[config.mk]
export PLATFORM = asap7
export DESIGN_NAME = seq_chunk_adder
export DESIGN_NICKNAME = d
export VERILOG_FILES = /design/src/rtl/seq_chunk_adder.sv
export SDC_FILE = /design/constraint.sdc
export NUM_CORES = 1
export LEC_CHECK = 0
export BUFFER_PORTS_ARGS = -buffer_cell BUFx2_ASAP7_75t_R
export CAP_MARGIN = 20
export CORE_MARGIN = 1
export CORE_UTILIZATION = 50
export CORNER = TC
export DETAILED_ROUTE_END_ITERATION = 8
export GPL_TIMING_DRIVEN = 0
export PLACE_DENSITY_LB_ADDON = 0.15
export SYNTH_ARGS = -nofsm -noshare
export SYNTH_HDL_FRONTEND = slang
export SYNTH_SLANG_ARGS = --single-unit
[constraint.sdc]
# times in ps, capacitances in fF
create_clock -name clk -period 461 [get_ports clk]
set_clock_uncertainty 10 [all_clocks]
set_input_delay 23.05 -clock clk [delete_from_list [all_inputs] [get_ports clk]]
set_output_delay 23.05 -clock clk [all_outputs]
set_load 0.5 [all_outputs]
[src/rtl/seq_chunk_adder.sv]
// seq_chunk_adder: multi-cycle adder/subtractor that adds CHUNK bits per clock,
// LSB chunk first, with the inter-chunk carry held in a register.
// Handshake: in_valid/in_ready on operands, out_valid/out_ready on the result.
// Optional macro SEQ_CHUNK_ADDER_OVF_EN adds a signed-overflow output 'ovf'.
module seq_chunk_adder #(
  parameter int WIDTH = 16,
  parameter int CHUNK = 4
) (
  input  logic             clk,
  input  logic             rst_n,
  input  logic             in_valid,
  output logic             in_ready,
  input  logic [WIDTH-1:0] a,
  input  logic [WIDTH-1:0] b,
  input  logic             cy_in,
  input  logic             sub,
  output logic             out_valid,
  input  logic             out_ready,
  output logic [WIDTH-1:0] sum,
  output logic             cy_out
`ifdef SEQ_CHUNK_ADDER_OVF_EN
  , output logic           ovf
`endif
);

  localparam int NCHUNK = WIDTH / CHUNK;
  localparam int CW     = (NCHUNK > 1) ? $clog2(NCHUNK) : 1;

  localparam logic [1:0] IDLE = 2'd0;
  localparam logic [1:0] BUSY = 2'd1;
  localparam logic [1:0] DONE = 2'd2;

  // Reject geometries the chunked datapath cannot cover exactly.
  generate
    if ((WIDTH < 2) || (CHUNK < 1) || ((WIDTH % CHUNK) != 0)) begin : g_bad_cfg
      $error("seq_chunk_adder: WIDTH must be >= 2 and a multiple of CHUNK");
    end
  endgenerate

  logic [1:0]       state_q, state_d;
  logic [CW-1:0]    cnt_q, cnt_d;
  logic             carry_q, carry_d;
  logic [WIDTH-1:0] a_q, a_d;
  logic [WIDTH-1:0] b_q, b_d;
  logic [WIDTH-1:0] sum_q, sum_d;
  logic             cy_q, cy_d;
`ifdef SEQ_CHUNK_ADDER_OVF_EN
  logic             ovf_q, ovf_d;
`endif

  // Current chunk of the (possibly inverted) operands and its CHUNK-bit add.
  int               lo;
  logic [CHUNK-1:0] a_ch, b_ch;
  logic [CHUNK:0]   add_w;
  logic             last_w;

  // Chunk slice and narrow adder shared by every BUSY cycle.
  always_comb begin
    lo     = int'(cnt_q) * CHUNK;
    a_ch   = a_q[lo +: CHUNK];
    b_ch   = b_q[lo +: CHUNK];
    add_w  = {1'b0, a_ch} + {1'b0, b_ch} + {{CHUNK{1'b0}}, carry_q};
    last_w = (cnt_q == CW'(NCHUNK - 1));
  end

  // Next-state logic: accept in IDLE, one chunk per BUSY cycle, hold in DONE.
  always_comb begin
    state_d = state_q;
    cnt_d   = cnt_q;
    carry_d = carry_q;
    a_d     = a_q;
    b_d     = b_q;
    sum_d   = sum_q;
    cy_d    = cy_q;
`ifdef SEQ_CHUNK_ADDER_OVF_EN
    ovf_d   = ovf_q;
`endif
    case (state_q)
      IDLE: begin
        if (in_valid) begin
          // Subtraction is a + ~b + ~borrow, so cy_out becomes not-borrow.
          a_d     = a;
          b_d     = sub ? ~b : b;
          carry_d = sub ? ~cy_in : cy_in;
          cnt_d   = '0;
          state_d = BUSY;
        end
      end
      BUSY: begin
        sum_d[lo +: CHUNK] = add_w[CHUNK-1:0];
        carry_d            = add_w[CHUNK];
        if (last_w) begin
          cy_d    = add_w[CHUNK];
`ifdef SEQ_CHUNK_ADDER_OVF_EN
          // Carry into the MSB recovered from its sum bit; overflow when it
          // disagrees with the carry out of the MSB.
          ovf_d   = (add_w[CHUNK-1] ^ a_ch[CHUNK-1] ^ b_ch[CHUNK-1]) ^ add_w[CHUNK];
`endif
          state_d = DONE;
        end else begin
          cnt_d   = cnt_q + CW'(1);
        end
      end
      DONE: begin
        if (out_ready) state_d = IDLE;
      end
      default: state_d = IDLE;
    endcase
  end

  // State registers; reset aborts any operation in flight.
  always_ff @(posedge clk or negedge rst_n) begin
    if (!rst_n) begin
      state_q <= IDLE;
      cnt_q   <= '0;
      carry_q <= 1'b0;
      a_q     <= '0;
      b_q     <= '0;
      sum_q   <= '0;
      cy_q    <= 1'b0;
    end else begin
      state_q <= state_d;
      cnt_q   <= cnt_d;
      carry_q <= carry_d;
      a_q     <= a_d;
      b_q     <= b_d;
      sum_q   <= sum_d;
      cy_q    <= cy_d;
    end
  end

`ifdef SEQ_CHUNK_ADDER_OVF_EN
  // Overflow flag, updated only on the final chunk.
  always_ff @(posedge clk or negedge rst_n) begin
    if (!rst_n) ovf_q <= 1'b0;
    else        ovf_q <= ovf_d;
  end
  assign ovf = ovf_q;
`endif

  assign in_ready  = (state_q == IDLE);
  assign out_valid = (state_q == DONE);
  assign sum       = sum_q;
  assign cy_out    = cy_q;

endmodule

==> results of run 1 <==
registers in the layout (all words and copies together) (netlist names):
| name | count |
|---|---|
| a_q | 16 |
| b_q | 16 |
| carry_q | 1 |
| cnt_q | 2 |
| cy_out | 1 |
| state_q | 2 |
| sum | 16 |
kinds of logic after synthesis:
group / synth area share
and+or+nand+nor: 0.1831
AOI/OAI and AO/OA: 0.1851
buffers and inverters: 0.07835
adders and majority gates: 0.01521
xor gates and xnor gates: 0.07306
other: 0.0009917
DFF: 0.4641
worst paths after layout:
kind                                 to     start  depth (start not counted)  slack [ps]
worst min register to register   b_q[4]    b_q[4]                          2          57
worst min-delay path             a_q[6]     rst_n                          2           1
max in group asynchronous        sum[4]     rst_n                          2         375
worst max register to register  carry_q  cnt_q[1]                         12          13
min in group clk                 b_q[9]      b[9]                          5           2
worst max-delay path            carry_q  cnt_q[1]                         12          13
what timing repair did:
item,CTS,global route
setup buffers,2,1
hold buffers,55,5
endpoints found under the hold margin,34,5
pin swaps,1,1
setup endpoints to repair,1,3
cells in the mapped netlist, drive strengths merged:
master / instances
DFFASRHQN: 54
NAND2: 44
INV: 39
OA21: 30
AO21: 24
BUF: 18
AND2: 13
NOR2: 12
OA211: 12
XOR2: 11
XNOR2: 9
OR2: 6
AND4: 4
OA31: 4
OAI21: 4
OR3: 4
OR4: 3
FA: 2
MAJ: 2
AND3: 1
AO221: 1
AO32: 1
NOR3: 1
TIEHI: 1
layer usage:
| layer | share of wire | wire [um] | up-vias | GRT usage |
|---|---|---|---|---|
| M7 | 0 | 0 | - | 0 |
| M6 | 0 | 0 | 0 | 0 |
| M5 | 0.035 | 29 | 0 | 0.02119 |
| M4 | 0.081 | 67 | 36 | 0.02587 |
| M3 | 0.49 | 411 | 170 | 0.1725 |
| M2 | 0.39 | 322 | 1753 | 0.1883 |
| M1 | - | - | 1254 | - |
where the power goes:
| group | total, uW | internal [uW] | switching, uW |
|---|---|---|---|
| logic | 604 | 323 | 280 |
| registers | 290 | 243 | 46.6 |
| clock network | 59.0 | 16.3 | 42.7 |
cells in the final DEF (no fill, tap or decap), drive strengths merged, types with 3 or more instances in the layout:
master,n
OA31,4
OA21,30
OA211,12
OR3,4
AO21,24
NAND2,44
XOR2,11
DFFASRHQN,54
INV,40
OAI21,4
OR4,3
AND2,13
OR2,6
NOR2,12
AND4,4
TIEHI,54
BUF,143
XNOR2,9
per-stage QoR:
stage | utilization | instances | power (uW)
2_1_floorplan | - | 353 | 760.1
3_3_place_gp | 0.6112 | 476 | 843.0
3_5_place_dp | 0.6112 | 476 | 848.9
4_1_cts | 0.6675 | 541 | 948.8
5_1_grt | 0.6727 | 547 | 990.1
6_report | 0.6727 | 547 | 952.1
worst max-delay path: cells and delay by family (launching register included):
family | cells | cell delay (ps)
adder cells (fa/ha/maj) | 4 | 127
buffers and inverters | 4 | 114
flip-flops | 1 | 77
AO/OA/AOI/OAI | 3 | 76
AND/OR/NAND/NOR | 1 | 27
layout make-up:
type / instances / area share
Buffer: 18 / 0.03007
Timing Repair Buffer: 118 / 0.1509
Sequential cell: 54 / 0.3548
Tie cell: 54 / 0.04094
Clock buffer: 7 / 0.008845
Tap cell: 68 / 0.03437
Clock inverter: 1 / 0.001264
Multi-Input combinational cell: 188 / 0.3490
Inverter: 39 / 0.02982
==> summary by stage, run 1 <==
Cells and area
After routing the design area is 57.69 sq um. The proportion of layout cells with a drive suffix above 1 is 0.4885. The area used by sequential logic in the layout is 20.47 sq um. The combined area of the multi-input logic cells is 20.14 sq um.

The antenna diode count is 0. The filler cell count in the final layout is 474. The synthesis-to-layout area growth is 30.81%. The net count of the finished layout is 518.

Synth
The proportion of synthesized chip area in sequential cells is 0.4641. The number of warnings issued by yosys is 1. The post-synthesis sequential element count is 54. The number of distinct library cells after synthesis is 30. The post-synthesis instance total is 300.

Of the post-synthesis cell area, the dominant cell type holds 0.4641. The largest total area in the synthesized netlist belongs to DFFASRHQNx1_ASAP7_75t_R. The synthesized cell area is 44.11 sq um. A synthesized cell averages 0.1470 sq um.

After synthesis, the cell types taking the most area are DFFASRHQNx1_ASAP7_75t_R 46%, NAND2x1_ASAP7_75t_R 8.5%, OA21x2_ASAP7_75t_R 6.9%, AO21x1_ASAP7_75t_R 4.8%, XOR2x2_ASAP7_75t_R 4.0%.

STA
The transition time at the pin with the least slew margin is 258.6 ps. For the final routed database, the setup TNS stands at 0 ps. Of the available clock period, the critical path in the final layout requires 0.9722. In the post-route analysis, the smallest setup slack over all paths is 12.81 ps. The worst hold margin is 1.226 ps. Setup repair after global routing left no endpoint under its margin.

Setup violations remaining at the end of the flow were counted as 0. For the finished layout, the period the worst path requires is 448.2 ps. The worst slew slack as a fraction of its limit is 0.1919.

Static timing analysis puts the maximum clock frequency at 2231 MHz. The number of slew-limit violations in the final report came to 0. The number of hold violations in the final report is 0.

Clock network
CTS placed an instance of BUFx2_ASAP7_75t_R at the clock tree root. Clock latency on the worst-skew pair, taken at its later pin, is 59 ps. The number of H-tree levels is 2. TritonCTS built the clock tree.

The clock transition at the registers of the reported paths is 48 ps. Counting along the longest clock path gives a buffer depth of 2. Gates resized during post-CTS repair numbered 0.

The number of sinks on the clock net is 54. In this run, CTS created clock tree buffers numbering 5.

Status
The flow ran to the end, and the final reports show no timing, DRC or antenna violations.

Critical path
The critical path goes through BUFx12f, BUFx5, BUFx2, AND2x2, AO21x1, OA21x2, FAx1, INVx1, FAx1, MAJx2, MAJx2, AO221x1. The largest single stage delay on the critical path is 77 ps. The arrival time at the worst endpoint is 482 ps. The nature of the critical path startpoint is a flip-flop. The path type of the worst setup path is flip-flop to flip-flop. The cell type of the slowest stage on the worst timing path is DFFASRHQNx1_ASAP7_75t_R. At the worst endpoint, the required time is 494 ps. Of all nets on the critical path, the largest fanout is 10. The sort of element at the end of the critical path is a flip-flop.

Global routing
The via count of the first global-routing pass is 3,048. The largest net degree at the start of global routing is 55. For this run, the total global-route usage over all layers was measured as 0.08349. The total congestion overflow is 0. The first global-routing pass estimated 1366 um of wire.

Die
For this configuration, the core starts out at a cell density of 0.5143. The total core area is 85.76 sq um. The die covers 129.8 sq um. 57 I/O pins were placed.

The height of the die is 11.39 um. The die is 11.39 um wide. Row generation in the floorplan step produced 34 rows.

Route
For this run, design rule violations remaining after detail routing come to 0. In this run the remaining antenna-violating nets after routing total 0. Before antenna repair, the detailed router went through 3 iterations. The detailed-route wire length is 831 um. The DRC marker count from the first detailed-route iteration is 46. Dividing the detail-routed via count by the number of cells gives 5.874. The routed wirelength normalized by instance count is 1.519 um.

Summing over every cut layer, the via total after detailed routing is 3,213.

Power and ir drop
The worst-case vdd ir drop is 4.668 mV. For this design the static power due to leakage is 0.03784 uW. The power density of the placed cells is 16,500 nW/um^2.

Placement
Timing analysis after detailed placement gives a worst setup slack of -6.682 ps. The total of buffers placed on input and output ports is 55. At the end of routability-driven placement, the weighted congestion stood at 0.5772. After legalization and detailed placement, the total HPWL measured 598.9 um. The area after detailed placement is 52.42 sq um.

Flow run
The max-cap violation count is 0.

Min path
The path type of the worst min-delay path is input pin to async pin.
Power figures use the tool's default switching activity.
==> inputs of run 2 (changes only) <==
--- a/config.mk
+++ b/config.mk
@@ -13,6 +13,7 @@
 export DETAILED_ROUTE_END_ITERATION = 8
 export GPL_TIMING_DRIVEN = 0
 export PLACE_DENSITY_LB_ADDON = 0.15
+export REMOVE_ABC_BUFFERS = 1
 export SYNTH_ARGS = -nofsm -noshare
 export SYNTH_HDL_FRONTEND = slang
 export SYNTH_SLANG_ARGS = --single-unit
==> constraint.sdc (replaced) <==
# times in ps, capacitances in fF
create_clock -name clk -period 531 [get_ports clk]
set_clock_uncertainty 10 [all_clocks]
set_input_delay 26.55 -clock clk [delete_from_list [all_inputs] [get_ports clk]]
set_output_delay 26.55 -clock clk [all_outputs]
set_load 0.5 [all_outputs]
==> summary by stage, run 2 (same netlist as run 1, synthesis figures left out) <==
Status
The run finished with clean final reports.

Clock network
The root buffer cell is BUFx2_ASAP7_75t_R. The clock transition at the registers of the reported paths is 45 ps. The number of sinks on the clock net is 54.

The longest clock path from root to sink contains 2 buffers. The clock latency on the worst-skew pair is 58 ps. The number of H-tree levels is 2.

The number of buffers created by CTS is 5. TritonCTS built the clock tree.

Critical path
The peak fanout along the critical path is 19. The nature of the critical path startpoint is a flip-flop. The number of cells on the worst reg-to-reg path is 8. The critical register-to-register path startpoint is cnt_q[1].

Data arrives at the worst endpoint at 510 ps. On the critical path, the stage with the largest delay is an instance of DFFASRHQNx1_ASAP7_75t_R. Traced cell by cell, the critical path runs through INVx2, AO21x1, OA21x2, FAx1, INVx1, FAx1, AND4x1, AO21x1. The required time at the worst-slack endpoint is 563 ps. The critical path runs through a total of 8 cells.

STA classifies the critical path endpoint as a flip-flop. The setup slack on the worst flop-to-flop path is 53 ps. The critical register-to-register path endpoint is sum[1]. The worst setup path endpoint is sum[1]. The delay of the slowest critical-path stage is 145 ps. The path type of the worst setup path is flip-flop to flip-flop.

The critical path contains buffers and inverters numbering 2 combined. The most critical setup path has its startpoint at cnt_q[1]. The kind of cell with the highest combined delay along the critical path is flip-flops.

Power and ir drop
Summed over all cells, the static leakage comes to 0.03496 uW. The worst-case vdd ir drop is 3.940 mV. In this run the power density over the cells is 13,950 nW/um^2.

STA
The number of hold violations in the final report is 0. Static timing analysis puts the maximum clock frequency at 2092 MHz. The share of the clock period used by the worst path is 0.9001. Adding up every negative setup slack in the final design gives 0 ps. The worst pin sits at a relative slew slack of 0.2683. For the finished layout, the period the worst path requires is 478.0 ps.

The transition time at the pin with the least slew margin is 234.1 ps. Setup repair after global routing left no endpoint under its margin. The setup violation total in the final timing report is 0. The number of slew-limit violations in the final report came to 0.

Global routing
The global routing stage identified its most utilized layer as M3. Across every metal layer, demand over resource in global routing totals 0.07755. The global-route track usage on M3 is 0.1646. The wire length of the first global-routing pass is 1276 um. For this run, global-route usage on M4 was measured as 0.02523. The total overflow left after global routing is 0. Entering global routing, the biggest net connects 55 pins. For this run, global-route usage on M2 was measured as 0.1621. The via count of the first global-routing pass is 2,952.

Die
From bottom edge to top edge, the die measures 11.39 um. Pin placement for this block handled 57 I/O pins. The initial utilization of the core area, before any placement, comes to 0.5143. The total core area is 85.76 sq um. The horizontal extent of the die is 11.39 um. The floorplan has 34 rows. The die covers 129.8 sq um.

Cells and area
The count of cells in the finished layout, fillers not included, comes to 513. In the final design database the tool counted 485 nets. The filler cell count in the final layout is 512. The area used by sequential logic in the layout is 20.47 sq um. 0 antenna diodes ended up in the layout.

Summing all multi-input logic gate instances after layout gives 20.14 sq um. Compared with the post-synthesis result, the final layout area differs by 24.76%. Leaving out fill and tap cells, the most frequent cell in the layout is BUFx2_ASAP7_75t_R. The top cell types in the final layout, fill and taps aside, are 107 x BUFx2_ASAP7_75t_R, 54 x DFFASRHQNx1_ASAP7_75t_R, 54 x TIEHIx1_ASAP7_75t_R. Of the cells placed in the final design, the portion with a size suffix greater than 1 is 0.4494.

Placement
The number of placed instances, taps included, is 461. The total of buffers placed on input and output ports is 56. Routability-driven placement finished with a final weighted congestion of 0.5329. The wire-length estimate of the detail-placed layout is 532.9 um.

Route
The routed design uses 386 um of M3 wire. In this run the remaining antenna-violating nets after routing total 0. Detailed routing inserted a total of 3,001 vias.

In the routed design, unresolved DRC markers number 0. The first detailed-routing pass took 2 iterations. The detailed-route wire length is 767 um. The DRC marker count from the first detailed-route iteration is 27. Detailed routing placed a total of 64 um of wire on M4.

The via density per instance is 5.850. Dividing the detail-routed wire length by the instance count gives 1.495 um. The routed length on M2 is 282 um.

Min path
The tightest min-delay check is of the input pin to flip-flop type.

Flow run
The max-cap violation count is 0.
## run 2: worst min path at each step
stage	from	end	cells past startpoint
floorplan	rst_n	a_q[0]	0
global placement	a[7]	a_q[7]	2
detailed placement	a[6]	a_q[6]	2
CTS	a[15]	a_q[15]	4
global route	a[14]	a_q[14]	4
finish	a[3]	a_q[3]	4
## run 2: metal layers
metal / part of all wire / up-vias
M7: 0 / -
M3: 0.50 / 139
M2: 0.37 / 1639
M4: 0.083 / 35
M5: 0.043 / 0
M1: - / 1188
M6: 0 / 0
## run 2: stage by stage
step	setup slack, ps	hold slack [ps]	total power, uW	util	area, sq um
2_1_floorplan	71.34	-4.613	636.7	-	44.69
4_1_cts	48.53	1.846	771.2	0.6416	55.02
3_5_place_dp	-2.888	41.53	717.5	0.5966	51.16
5_1_grt	33.17	0.6677	799.2	0.6416	55.02
3_3_place_gp	-1.287	41.06	708.9	0.5918	50.75
6_report	53.04	3.010	767.9	0.6416	55.02
## run 2: cell type report
class / instances / area share
clock buffers: 7 / 0.009274
inverters: 39 / 0.03127
multi-input cells: 188 / 0.3659
flip-flops and latches: 54 / 0.3720
well taps: 68 / 0.03604
tie cells: 54 / 0.04293
repair buffers: 103 / 0.1426
## run 2: timing repair
action	in CTS	in global routing
hold buffers	44	0
endpoints found under the setup margin	1	0
resized for setup	0	0
endpoints found under the hold margin	34	0
setup buffers	1	0
## run 2: worst register-to-register path, stage delays in order, from the launching register on
cell and delay (ps):
DFFASRHQNx1_ASAP7_75t_R 145, INVx2_ASAP7_75t_R 44, AO21x1_ASAP7_75t_R 31, OA21x2_ASAP7_75t_R 28, FAx1_ASAP7_75t_R 39, INVx1_ASAP7_75t_R 22, FAx1_ASAP7_75t_R 85, AND4x1_ASAP7_75t_R 42
AO21x1_ASAP7_75t_R 17
## run 2: power breakdown
group / switching [uW] / internal (uW) / total, uW
logic: 217 / 238 / 455
clock network: 35.2 / 13.4 / 48.6
registers: 53.2 / 211 / 264
total: 306 / 462 / 768
==> inputs of run 3 (changes only) <==
--- a/config.mk
+++ b/config.mk
@@ -12,6 +12,7 @@
 export CORNER = TC
 export DETAILED_ROUTE_END_ITERATION = 8
 export GPL_TIMING_DRIVEN = 0
+export HOLD_SLACK_MARGIN = 8.0
 export PLACE_DENSITY_LB_ADDON = 0.15
 export REMOVE_ABC_BUFFERS = 1
 export SYNTH_ARGS = -nofsm -noshare
==> summary by stage, run 3 (same netlist as run 1, synthesis figures left out) <==
Die
In this run the count of I/O pins placed on the die edge is 57. The core region is 85.76 sq um. The area enclosed by the die boundary is 129.8 sq um. The number of placement rows is 34. For this configuration, the core starts out at a cell density of 0.5143. From left edge to right edge, the die measures 11.39 um. The height of the die is 11.39 um.

Cells and area
The synthesis-to-layout area growth is 29.22%. The proportion of layout cells with a drive suffix above 1 is 0.4809. The leading cell type in the layout, fill and taps excluded is BUFx2_ASAP7_75t_R. In the final design database the tool counted 512 nets. The core utilization of the finished layout is 0.6646.

The top cell types in the final layout, fill and taps aside, are 134 x BUFx2_ASAP7_75t_R, 54 x DFFASRHQNx1_ASAP7_75t_R, 54 x TIEHIx1_ASAP7_75t_R. 0 antenna diodes ended up in the layout.

Route
The highest routing layer actually used is M5. After the first detailed-routing iteration, the DRC count stood at 29. The post-route antenna net violation count is 0. After detailed routing, the average wire length per cell comes to 1.459 um.

In the routed layout, each cell is associated on average with a via count of 5.741. The M4 routed wirelength is 67 um. The M3 wire length is 402 um.

In the routed design, unresolved DRC markers number 0. After detailed routing, the total wire length is 788 um. In the final routing, the length of wire on M2 measures 284 um.

The total via count after detailed routing is 3,100. The first detailed-routing pass ran for 3 iterations.

Power and ir drop
The worst-case IR drop observed on VDD is 4.021 mV. For this design the ratio of total power to cell area is 13,740 nW/um^2. The leakage dissipation is 0.03684 uW.

STA
The number of slew-limit violations in the final report is 0. Setup repair after global routing left no endpoint under its margin. The final critical path time including I/O delays and setup is 482.5 ps.

In this run the tightest slew margin relative to its limit is 0.2676. In the finished design, the share of the clock period the worst path needs comes to 0.9087. At the pin with the least slew margin, the transition time is 234.4 ps. The setup violation total in the final timing report is 0.

The number of hold violations in the final report is 0. The post-route setup TNS is 0 ps. Timing would allow up to 2072 MHz.

Min path
The path with the worst hold slack has its endpoint at b_q[2]. The number of cells on the worst hold path is 4. The path class of the tightest hold or removal check is input pin to flip-flop. The startpoint of the most critical hold path is b[2].

Critical path
The peak fanout along the critical path is 19. The timing startpoint of the critical path is cnt_q[1]. The critical path is of the flip-flop to flip-flop type. The sort of element at the end of the critical path is a flip-flop. The critical register-to-register path startpoint is cnt_q[1]. The worst setup path is launched from a flip-flop.

In this run the critical register-to-register path is captured at sum[1]. Across all register-to-register paths, the minimum setup slack is 48 ps. The arrival time at the worst endpoint is 514 ps.

Counting cells, the worst reg-to-reg path comes to 8. For the worst setup path, the data required time is 563 ps.

Clock network
The clock passes through at most 2 buffers. The clock latency on the worst-skew pair is 58 ps. The number of H-tree levels is 2. The clock drives 54 sinks. The root buffer cell is BUFx2_ASAP7_75t_R. The clock tree from TritonCTS is built. TritonCTS created 5 clock buffers. The clock transition at the registers of the reported paths is 45 ps.

Placement
Port buffering added 56 buffers. At the end of routability-driven placement, the weighted congestion stood at 0.5329. The wire-length estimate of the detail-placed layout is 532.9 um.

Global routing
The total congestion overflow is 0. The first global-routing pass estimated 1308 um of wire. The via count of the first global-routing pass is 3,040.

The combined global-route utilization of all metal layers is 0.07952. Entering global routing, the biggest net connects 55 pins.

Status
The run finished with clean final reports.

Flow run
The max-cap violation count is 0.
==> run 3: power breakdown <==
part	internal, uW	switching (uW)
Sequential	211	53.4
Combinational	249	222
Clock	13.4	34.9
Total	473	310
==> run 3: metrics by stage <==
stage	worst slack, ps	area (sq um)	cells	hold slack, ps	total power, uW
2_1_floorplan	71.34	44.69	335	-4.613	636.7
3_3_place_gp	-1.287	50.75	459	41.06	708.9
3_5_place_dp	-2.888	51.16	461	41.53	717.5
4_1_cts	48.53	56.85	538	9.975	785.2
5_1_grt	32.14	56.99	540	8.323	815.0
6_report	48.46	56.99	540	11.69	783.2
==> run 3: cell type report <==
class,count,area (sq um)
timing repair buffer,130,9.812
multi-input combinational,188,20.14
tap,68,1.983
fill,489,28.77
sequential,54,20.47
clock buffer,7,0.5103
inverter,39,1.720
tie,54,2.362
==> run 3: worst max-delay path, stage by stage (launching register included) <==
cell and delay (ps):
DFFASRHQNx1_ASAP7_75t_R 147, INVx2_ASAP7_75t_R 42, AO21x1_ASAP7_75t_R 31, OA21x2_ASAP7_75t_R 28, FAx1_ASAP7_75t_R 39, INVx1_ASAP7_75t_R 22
FAx1_ASAP7_75t_R 87, AND4x1_ASAP7_75t_R 42, AO21x1_ASAP7_75t_R 17
==> run 3: worst max-delay path by stage <==
stage / end / slack, ps
finish: sum[1] / 48
CTS: sum[1] / 49
floorplan: carry_q / 71
detailed placement: sum[1] / -3
global route: sum[1] / 32
global placement: sum[1] / -1
==> run 3: per-layer routing <==
metal  track usage  up-vias
M1               -     1242
M2          0.1657     1686
M3          0.1695      138
M4         0.02587       34
M5         0.02682        0
M6               0        0
M7               0        -
==> run 3: timing repair <==
item,4_1_cts,5_1_grt
hold buffers,69,2
setup endpoints to repair,1,0
setup buffers,1,0
endpoints found under the hold margin,74,2
gates resized for setup,0,0
